### src/rtl/dcpu16_mbus_arb.sv
`default_nettype none
// ============================================================================
// Module      : dcpu16_mbus_arb
// Description : Two-requester arbiter for the DCPU16 shared memory bus.
//               The instruction-fetch port (f_*) and the data port (g_*)
//               compete for a single memory bus (m_*). Ties are resolved
//               round-robin; a wait counter aborts any transaction that
//               has not completed within TMO bus-wait cycles.
// Ports       : clk, rst        - clock, synchronous active-high reset
//               f_stb/f_adr     - fetch request and word address
//               f_ack/f_dti     - fetch completion pulse and fetched word
//               g_stb/g_wre/g_adr/g_dto - data request, write flag,
//                                 address and write data
//               g_ack/g_dti     - data completion pulse and read data
//               m_stb/m_wre/m_adr/m_dto - shared bus request
//               m_ack/m_dti     - shared bus completion and read data
//               tmo             - pulses with the ack of an aborted access
// Revision    : 1.0 - initial release
// ============================================================================
module dcpu16_mbus_arb #(
    parameter int TMO = 15
) (
    input  logic        clk,
    input  logic        rst,
    input  logic        f_stb,
    input  logic [15:0] f_adr,
    output logic        f_ack,
    output logic [15:0] f_dti,
    input  logic        g_stb,
    input  logic        g_wre,
    input  logic [15:0] g_adr,
    input  logic [15:0] g_dto,
    output logic        g_ack,
    output logic [15:0] g_dti,
    output logic        m_stb,
    output logic        m_wre,
    output logic [15:0] m_adr,
    output logic [15:0] m_dto,
    input  logic        m_ack,
    input  logic [15:0] m_dti,
    output logic        tmo
);

    localparam logic [7:0] c_tmo = TMO[7:0];

    typedef enum logic [1:0] {
        IDLE  = 2'd0,
        FETCH = 2'd1,
        DATA  = 2'd2
    } state_t;

    state_t     r_state;
    logic [7:0] r_cnt;
    logic       r_last_g;   // 1: the data port received the most recent grant

    // A requester whose ack is high this cycle still holds its strobe for
    // that one cycle; masking it prevents granting the same request twice.
    logic       w_f_elig;
    logic       w_g_elig;
    logic       w_pick_f;
    logic       w_pick_g;
    logic [7:0] w_cnt_inc;
    logic [15:0] w_rdata;

    assign w_f_elig  = f_stb & ~f_ack;
    assign w_g_elig  = g_stb & ~g_ack;
    assign w_pick_f  = w_f_elig & (~w_g_elig | r_last_g);
    assign w_pick_g  = w_g_elig & ~w_pick_f;
    assign w_cnt_inc = r_cnt + 8'd1;
    // Aborted transactions return zero instead of whatever is on the bus.
    assign w_rdata   = m_ack ? m_dti : 16'h0000;

    always_ff @(posedge clk) begin
        if (rst) begin
            r_state  <= IDLE;
            r_cnt    <= 8'd0;
            r_last_g <= 1'b1;
            m_stb    <= 1'b0;
            m_wre    <= 1'b0;
            m_adr    <= 16'h0000;
            m_dto    <= 16'h0000;
            f_ack    <= 1'b0;
            f_dti    <= 16'h0000;
            g_ack    <= 1'b0;
            g_dti    <= 16'h0000;
            tmo      <= 1'b0;
        end else begin
            f_ack <= 1'b0;
            g_ack <= 1'b0;
            tmo   <= 1'b0;
            case (r_state)
                IDLE: begin
                    // m_ack is deliberately ignored here.
                    if (w_pick_f) begin
                        r_state  <= FETCH;
                        r_last_g <= 1'b0;
                        r_cnt    <= 8'd0;
                        m_stb    <= 1'b1;
                        m_wre    <= 1'b0;
                        m_adr    <= f_adr;
                        m_dto    <= 16'h0000;
                    end else if (w_pick_g) begin
                        r_state  <= DATA;
                        r_last_g <= 1'b1;
                        r_cnt    <= 8'd0;
                        m_stb    <= 1'b1;
                        m_wre    <= g_wre;
                        m_adr    <= g_adr;
                        m_dto    <= g_dto;
                    end
                end
                FETCH, DATA: begin
                    // A completion arriving on the same cycle the counter
                    // would hit the limit wins over the abort.
                    if (m_ack || (w_cnt_inc == c_tmo)) begin
                        r_state <= IDLE;
                        m_stb   <= 1'b0;
                        m_wre   <= 1'b0;
                        tmo     <= ~m_ack;
                        if (r_state == FETCH) begin
                            f_ack <= 1'b1;
                            f_dti <= w_rdata;
                        end else begin
                            g_ack <= 1'b1;
                            g_dti <= w_rdata;
                        end
                    end
                    if (!m_ack) begin
                        r_cnt <= w_cnt_inc;
                    end
                end
                default: begin
                    r_state <= IDLE;
                    m_stb   <= 1'b0;
                    m_wre   <= 1'b0;
                end
            endcase
        end
    end

endmodule
`default_nettype wire

### config.mk
export PLATFORM = asap7
export DESIGN_NAME = dcpu16_mbus_arb
export DESIGN_NICKNAME = d
export VERILOG_FILES = /design/src/rtl/dcpu16_mbus_arb.sv
export SDC_FILE = /design/constraint.sdc
export NUM_CORES = 1
export LEC_CHECK = 0
export ABC_AREA = 1
export BUFFER_PORTS_ARGS = -buffer_cell BUFx2_ASAP7_75t_R
export CORE_ASPECT_RATIO = 1.75
export CORE_MARGIN = 2
export CORE_UTILIZATION = 47
export CORNER = TC
export CTS_CLUSTER_SIZE = 20
export DETAILED_ROUTE_END_ITERATION = 10
export GPL_TIMING_DRIVEN = 0
export PLACE_DENSITY = 0.84
export SLEW_MARGIN = 10
export SYNTH_ARGS = -nofsm -noshare
export SYNTH_HDL_FRONTEND = slang
export SYNTH_SLANG_ARGS = --single-unit
### constraint.sdc
# times in ps, capacitances in fF
create_clock -name clk -period 300 [get_ports clk]
set_clock_uncertainty 10 [all_clocks]
set_input_delay 60 -clock clk [delete_from_list [all_inputs] [get_ports clk]]
set_output_delay 60 -clock clk [all_outputs]
set_load 3 [all_outputs]
==> results of run 1 <==
## Yosys cell counts
| library cell | n |
|---|---|
| OAI21x1 | 38 |
| AND3x1 | 7 |
| AO21x1 | 22 |
| NOR2x2 | 3 |
| INVx1 | 101 |
| NOR2x1 | 3 |
| AOI21x1 | 40 |
| OA21x2 | 34 |
| NOR3x1 | 3 |
| AOI221x1 | 2 |
| AOI211x1 | 1 |
| BUFx2 | 27 |
| AND2x4 | 1 |
| DFFHQNx1 | 80 |
| AOI22x1 | 1 |
| BUFx6f | 4 |
| NAND3x1 | 1 |
| OR3x1 | 34 |
| AND2x2 | 5 |
| OA211x2 | 16 |
| AO32x1 | 17 |
| NAND2x1 | 16 |
## cell families after synthesis
group                  after synthesis  share of synthesized area, %
AOI/OAI and AO/OA                  171                         33.89
DFF                                 80                         41.45
and+or+nand+nor                     73                         12.28
buffers and inverters              132                         12.38
## worst paths after layout
path	from	endpoint	slack, ps	depth (start not counted)
worst max-delay path	r_cnt[5]$_SDFFE_PP0P_	f_dti[14]$_SDFFE_PP0P_	11	7
worst max register to register	r_cnt[5]$_SDFFE_PP0P_	f_dti[14]$_SDFFE_PP0P_	11	7
worst min register to register	m_dto[8]$_SDFFE_PP0P_	m_dto[8]$_SDFFE_PP0P_	52	2
worst min-delay path	g_dto[13]	m_dto[13]$_SDFFE_PP0P_	6	2
## critical path, stage by stage, from the launching register on
cell and delay [ps]:
DFFHQNx1 78, NOR3x1 35, NAND2x1 27, AOI22x1 24, AOI21x1 37, BUFx6f 34, OAI21x1 13, AOI21x1 15
## through the flow
stage | total power [uW] | instance area [sq um]
6_report | 798.0 | 72.13
5_1_grt | 820.5 | 72.13
3_3_place_gp | 551.2 | 69.36
3_5_place_dp | 553.7 | 69.36
4_1_cts | 800.0 | 71.97
2_1_floorplan | 500.6 | 56.28
## report_power, final
| group | leakage [uW] | switching [uW] | internal (uW) |
|---|---|---|---|
| Combinational | 0.0426 | 109 | 80.3 |
| Sequential | 0.0178 | 6.84 | 346 |
| Clock | 0.00317 | 110 | 146 |
| Total | 0.0636 | 226 | 572 |
## layout make-up
cell class / instances / area, sq um
fillers: 629 / 45.33
multi-input cells: 244 / 26.04
flip-flops and latches: 80 / 23.33
repair buffers: 141 / 10.34
inverters: 101 / 4.447
well taps: 106 / 3.091
plain buffers: 31 / 2.552
clock buffers: 14 / 2.187
clock inverters: 2 / 0.1458
## timing repair
item | 4_1_cts | 5_1_grt
endpoints found under the setup margin | 31 | 11
pin swaps | 1 | 1
resized for setup | 1 | 2
setup buffers | 3 | 1
## state kept, by name, indices dropped and copies added (netlist names)
signal    flops
m_stb         1
f_dti        16
r_cnt         8
r_last_g      1
g_dti        16
g_ack         1
m_wre         1
r_state       2
m_dto        16
tmo           1
f_ack         1
m_adr        16
## placed cells by master, fill, tap and decap left out
cell type,n
OAI21x1,38
NAND3x1,1
OA211x2,16
BUFx2,165
INVx2,2
BUFx10,1
NAND2x2,1
NOR3x1,3
NOR2x1,3
AND3x1,7
AOI221x1,2
AND2x2,5
INVx1,99
BUFx24,2
OA21x2,34
AO32x1,17
BUFx4,9
INVx3,2
BUFx3,4
NOR2x2,3
AO21x1,22
OR3x1,34
NAND2x1,15
BUFx4f,1
AND2x4,1
AOI211x1,1
AOI21x1,40
BUFx6f,4
AOI22x1,1
DFFHQNx1,80
## layer usage
layer | track usage (%) | vias up | wire (um)
M2 | 13.49 | 2348 | 443
M3 | 16.08 | 293 | 716
M5 | 3.585 | 4 | 96
M4 | 3.048 | 85 | 147
M7 | 0 | - | 0
M6 | 0 | 4 | 0
M1 | - | 1815 | -
==> impl_metrics.yaml, run 1 <==
outcome:
  outcome: "finished, final reports clean"
timing:
  min_period_over_period_pct: 96.25
  setup_viol: 0
  finalHoldViolCount: 0
  tightest_slew_ps: 67.23
  fin_ws_ps: 11.26
  hold_slack_ps: 6.380
  fmax_ghz: 3.463
  rsz0062_at_grt: "no"
  finalSetupTns_ps: 0
  min_period_ps: 288.7
  slew_headroom_pct: 78.99
  slew_viol_final: 0
worst_setup_path:
  cp_max_fo: 10
  critical_path_class: "flip-flop to flip-flop"
  arrival_ps: 328
  required_ps: 340
  start_kind: "flip-flop"
  crit_path_end_kind: "flip-flop"
drt:
  vias: 4549
  drtPass1Iterations: 4
  ant_nets: 0
  drc: 0
  post_drt_wl_per_cell_um: 1.953
  first_iter_violations: 79
  drt-vias-per-instance: 6.327
  drt-total-wl_um: 1404
logic_synthesis:
  synthDominantCellAreaShare_pct: 41.45
  syn_inst: 456
  yosys.area.top_type: "DFFHQNx1"
  synth_cell_type_count: 22
  ys_seq_area_share_pct: 41.45
  synth_seq_cells: 80
  syn_area_per_cell_sq_um: 0.1234
  synth_area_sq_um: 56.28
  ys_warn_count: 1
  syn_nets: 526
  yosys-top-cells-area: "DFFHQNx1 41%, AOI21x1 8.3%, OAI21x1 7.9%"
pwr:
  ir_drop_mv: 4.316
  p_leak_uw: 0.06355
  power.density_nw_per_um2: 11060
place:
  dpl_worst_slack_ps: -13.67
  port_buffers: 137
  place_inst: 699
  gp_congestion: 0.5695
  hpwl_um: 1178
global_route:
  grt_use_total_pct: 7.457
  grt_pass1_wl_um: 2175
  grt-ovfl-total: 0
  grt_pass1_vias: 4397
  grt_max_degree: 14
die:
  start_util_pct: 47.91
  std_cell_rows: 53
  die_h_um: 18.47
  io_pins: 139
  die_x_um: 12.27
  die_area_sq_um: 226.7
  core_area_sq_um: 117.5
worst_hold_path:
  hold_path_class: "input port to flip-flop"
clocking:
  numCtsBuffers: 9
  cts_hold_buffers: 0
  clock_path_buffers: 2
  cts-root-buf: "BUFx4"
  h-tree-depth: 3
  cts_tree: "done"
  clock_latency_ps: 63
  clock-sinks: 80
  path_clk_slew_ps: 25
final_layout:
  finish.net_count: 678
  utilization_pct: 61.41
  drive_above_1_share_pct: 40.78
  syn_to_final_growth_pct: 28.16
  diodes: 0
  layoutNonFillerInstCount: 719
job:
  cap_violations: 0
(Power assumes the default switching activity.)
==> run 2, diff against run 1 <==
--- a/config.mk
+++ b/config.mk
@@ -6,13 +6,14 @@
 export NUM_CORES = 1
 export LEC_CHECK = 0
 export ABC_AREA = 1
-export BUFFER_PORTS_ARGS = -buffer_cell BUFx2_ASAP7_75t_R
+export CAP_MARGIN = 30
 export CORE_ASPECT_RATIO = 1.75
 export CORE_MARGIN = 2
-export CORE_UTILIZATION = 47
+export CORE_UTILIZATION = 57
 export CORNER = TC
 export CTS_CLUSTER_SIZE = 20
 export DETAILED_ROUTE_END_ITERATION = 10
+export DONT_BUFFER_PORTS = 1
 export GPL_TIMING_DRIVEN = 0
 export PLACE_DENSITY = 0.84
 export SLEW_MARGIN = 10
==> run 2 against run 1 <==
Flip-flop and latch count unchanged. Count of clock-buffer cells in the layout decreased by 3. Maximum frequency decreased by 0.24%. Cell area decreased by 13%. Largest power group unchanged.
==> impl_metrics.yaml, run 2 (same netlist as run 1, synthesis figures left out) <==
outcome:
  outcome: "finished, final reports clean"
worst_setup_path:
  start_kind: "flip-flop"
  r2r_start: "r_cnt[0]$_SDFFE_PP0P_"
  required_ps: 340
  startpoint: "r_cnt[0]$_SDFFE_PP0P_"
  critical_path_class: "flip-flop to flip-flop"
  crit_path_end_kind: "flip-flop"
  cp_max_fo: 10
  arrival_ps: 329
timing:
  finalSetupTns_ps: 0
  tightest_slew_ps: 71.20
  hold_slack_ps: 3.443
  finalHoldViolCount: 0
  slew_viol_final: 0
  fmax_ghz: 3.455
  min_period_ps: 289.4
  setup_viol: 0
  min_period_over_period_pct: 96.48
  slew_headroom_pct: 77.75
  rsz0062_at_grt: "no"
die:
  start_util_pct: 58.27
  die_area_sq_um: 197.3
  io_pins: 139
  die_x_um: 11.51
  std_cell_rows: 48
  core_area_sq_um: 96.58
  die_h_um: 17.14
drt:
  wl_m2_um: 396
  drt-vias-per-instance: 7.122
  drc: 0
  drtPass1Iterations: 4
  ant_nets: 0
  first_iter_violations: 73
  post_drt_wl_per_cell_um: 2.311
  vias: 4216
  drt-total-wl_um: 1368
  dr_wl_m4_um: 181
  route.m3.wl_um: 693
place:
  port_buffers: 0
  hpwl_um: 1109
  gp_congestion: 0.5820
worst_hold_path:
  hold_path_class: "input port to flip-flop"
  min_from: "m_dti[12]"
pwr:
  ir_drop_mv: 3.777
  p_leak_uw: 0.05218
  power.density_nw_per_um2: 11710
clocking:
  numCtsBuffers: 9
  clock_path_buffers: 2
  path_clk_slew_ps: 27
  cts-root-buf: "BUFx4"
  clock-sinks: 80
  cts_tree: "done"
  h-tree-depth: 3
  clock_latency_ps: 64
job:
  cap_violations: 0
final_layout:
  syn_to_final_growth_pct: 11.99
  final_cell_mix: "98 x INVx1, 79 x DFFHQNx1, 45 x BUFx2"
  utilization_pct: 65.26
  drive_above_1_share_pct: 27.42
  layout_commonest_cell: "INVx1"
  finish.net_count: 561
  diodes: 0
global_route:
  grt_max_degree: 15
  grt_pass1_vias: 3883
  grt_use_total_pct: 8.257
  grt-ovfl-total: 0
  grt_pass1_wl_um: 2090
==> run 2: changes by cell type in the layout (fill, tap and decap cells not counted), sizes merged <==
cell  before  now
BUF      186   66
INV      103  106
==> run 2: layout make-up <==
class,instances,area [sq um]
clock buffers,11,1.560
fillers,519,33.55
clock inverters,5,0.4228
plain buffers,31,2.552
repair buffers,24,1.837
flip-flops and latches,80,23.34
well taps,96,2.799
inverters,101,4.461
multi-input cells,244,26.05
==> run 2: layer usage <==
metal,part of all wire (%),up-vias,global-route usage [%]
M4,13,92,4.604
M6,0,0,0
M7,0,-,0
M5,7.0,2,3.937
M2,29,2211,13.89
M3,51,330,17.74
M1,-,1581,-
==> run 2: critical path, stage by stage (launching register included) <==
cell and delay [ps]:
DFFHQNx1 66, NOR2x2 25, AND2x4 29, NAND2x1 18, AOI22x1 24, AOI21x1 37
BUFx6f 34, OAI21x1 14, AOI21x1 15
==> run 2: where the power goes <==
part | leakage, uW | switching, uW | internal (uW) | total [uW]
Combinational | 0.0318 | 102 | 57.9 | 160
Clock | 0.00258 | 116 | 109 | 226
Sequential | 0.0178 | 6.76 | 346 | 352
Total | 0.0522 | 225 | 513 | 738
==> run 2: worst paths after layout <==
path                                  to  slack (ps)  cells after the start
hold reg to reg    r_cnt[3]$_SDFFE_PP0P_          54                      1
setup reg to reg   g_dti[2]$_SDFFE_PP0P_          11                      8
setup / recovery   g_dti[2]$_SDFFE_PP0P_          11                      8
hold / removal    g_dti[12]$_SDFFE_PP0P_           3                      3
==> run 2: metrics by stage <==
stage          std cells  instance area [sq um]  setup slack, ps  total power [uW]
4_1_cts              588                  62.56           0.7974             737.3
3_5_place_dp         552                  59.08           -17.22             518.8
3_3_place_gp         552                  59.08           -10.62             516.8
5_1_grt              592                  63.03           0.5299             758.4
6_report             592                  63.03            10.56             738.3
2_1_floorplan        456                  56.28            9.593             500.6
==> run 2: repair_timing <==
action / 4_1_cts / 5_1_grt
resized for setup: 0 / 6
endpoints found under the setup margin: 30 / 19
pin swaps: 1 / 1
setup buffers: 3 / 3
endpoints found under the hold margin: 17 / 1
hold buffers: 17 / 1
==> run 3, diff against run 2 <==
--- a/config.mk
+++ b/config.mk
@@ -9,13 +9,13 @@
 export CAP_MARGIN = 30
 export CORE_ASPECT_RATIO = 1.75
 export CORE_MARGIN = 2
-export CORE_UTILIZATION = 57
+export CORE_UTILIZATION = 37
 export CORNER = TC
 export CTS_CLUSTER_SIZE = 20
 export DETAILED_ROUTE_END_ITERATION = 10
 export DONT_BUFFER_PORTS = 1
 export GPL_TIMING_DRIVEN = 0
-export PLACE_DENSITY = 0.84
+export PLACE_DENSITY = 0.61
 export SLEW_MARGIN = 10
 export SYNTH_ARGS = -nofsm -noshare
 export SYNTH_HDL_FRONTEND = slang
==> run 3 against run 2 <==
Die area up 37%. Sequential share of layout area decreased by 1.3 points. Via count decreased by 2.7%. Power is 4.9% higher. Critical endpoint is now g_dti[3]$_SDFFE_PP0P_. Largest cell class unchanged.
==> impl_metrics.yaml, run 3 (same netlist as run 1, synthesis figures left out) <==
global_route:
  grt_pass1_wl_um: 2145
  grt_use_total_pct: 6.255
  grt-ovfl-total: 0
  grt_pass1_vias: 3878
  grt_max_degree: 16
place:
  gp_congestion: 0.5549
  dpl_worst_slack_ps: -17.59
  port_buffers: 0
  hpwl_um: 1204
worst_setup_path:
  critical_path_class: "flip-flop to flip-flop"
  slowest_stage: "DFFHQNx1"
  cp_common_cell: "AOI21x1"
  crit_chain: "NOR2x2 > AND2x4 > NAND2x1 > AOI22x1 > AOI21x1 > BUFx6f > OAI21x1 > AOI21x1"
  arrival_ps: 329
  required_ps: 341
  crit_path_end_kind: "flip-flop"
  rrSetupSlack_ps: 12
  cp_max_fo: 10
  max_stage_delay_ps: 73
  start_kind: "flip-flop"
die:
  die_h_um: 20.31
  start_util_pct: 38.26
  std_cell_rows: 59
  die_area_sq_um: 270.6
  core_area_sq_um: 147.1
  die_x_um: 13.32
  io_pins: 139
pwr:
  swShare_pct: 30.21
  ir_drop_mv: 3.743
  p_sw_uw: 233.8
  seqPwrFrac_pct: 45.5
  internal_power_uw: 540.3
  combPwrFrac_pct: 21.0
  power.density_nw_per_um2: 11850
  p_total_uw: 774.1
  p_leak_uw: 0.05371
  p_clk_share_pct: 33.5
outcome:
  outcome: "finished, final reports clean"
clocking:
  cts_tree: "done"
  h-tree-depth: 3
  cts-root-buf: "BUFx4"
  clock_path_buffers: 2
  clock-sinks: 80
  path_clk_slew_ps: 27
  numCtsBuffers: 9
  clock_latency_ps: 65
final_layout:
  diodes: 0
  syn_to_final_growth_pct: 16.09
  utilization_pct: 44.41
  final_cell_mix: "99 x INVx1, 80 x DFFHQNx1, 58 x BUFx2"
  layout_commonest_cell: "INVx1"
  drive_above_1_share_pct: 28.94
  finish.net_count: 573
timing:
  setup_viol: 0
  slew_headroom_pct: 77.66
  tightest_slew_ps: 71.47
  slew_viol_final: 0
  min_period_over_period_pct: 95.99
  finalSetupTns_ps: 0
  finalHoldViolCount: 0
  min_period_ps: 288.0
  fmax_ghz: 3.472
  rsz0062_at_grt: "yes"
  fin_ws_ps: 12.02
drt:
  drtPass1Iterations: 4
  ant_nets: 0
  drt-vias-per-instance: 6.554
  drc: 0
  post_drt_wl_per_cell_um: 2.299
  drt-total-wl_um: 1439
  first_iter_violations: 71
  vias: 4103
job:
  cap_violations: 0
worst_hold_path:
  hold_path_class: "input port to flip-flop"
## run 3: final cells by class
class	instances	area, sq um
Buffer	31	2.552
Clock buffer	12	1.910
Clock inverter	4	0.8456
Fill cell	791	81.76
Inverter	101	4.447
Multi-Input combinational cell	244	26.11
Sequential cell	80	23.33
Tap cell	118	3.441
Timing Repair Buffer	36	2.697
## run 3: timing repair
item                       4_1_cts  5_1_grt
gates cloned                     0        0
pin swaps                        1        2
hold buffers                    24        7
setup endpoints to repair       31       50
gates resized for setup          1        4
hold endpoints to repair        27        9
setup buffers                    1        4
## run 3: power groups by stage
stage,clock network (uW),registers (uW),logic (uW)
2_1_floorplan,0,366,135
3_3_place_gp,0,366,153
3_5_place_dp,0,366,154
4_1_cts,263,353,161
5_1_grt,273,353,172
6_report,259,352,163
## run 3: final timing paths
| kind | start | end | depth (start not counted) |
|---|---|---|---|
| setup / recovery | r_cnt[0]$_SDFFE_PP0P_ | g_dti[3]$_SDFFE_PP0P_ | 8 |
| hold / removal | m_dti[15] | f_dti[15]$_SDFFE_PP0P_ | 3 |
| setup reg to reg | r_cnt[0]$_SDFFE_PP0P_ | g_dti[3]$_SDFFE_PP0P_ | 8 |
| hold reg to reg | r_cnt[3]$_SDFFE_PP0P_ | r_cnt[3]$_SDFFE_PP0P_ | 1 |
## run 3: critical path, delay by kind of cell, from the launching register on
family	cells	cell delay, ps
AOI/OAI and AO/OA	4	84
DFF	1	73
and+or+nand+nor	3	69
buffers and inverters	1	33
## run 3: routing by layer
layer	global-route usage [%]	routed length [um]	share of wire, %
M5	2.478	87	6.0
M7	0	0	0
M3	13.24	709	49
M6	0	0	0
M4	3.865	194	13
M2	10.94	448	31
## run 3: per-stage QoR
stage | instances | cell area (sq um) | hold WS, ps
final | 626 | 65.33 | 2.836
after floorplan | 456 | 56.28 | 51.85
after global routing | 626 | 65.33 | 0.04916
after global placement | 574 | 59.72 | 53.95
after detailed placement | 574 | 59.72 | 55.63
after CTS | 615 | 64.33 | 0.6138
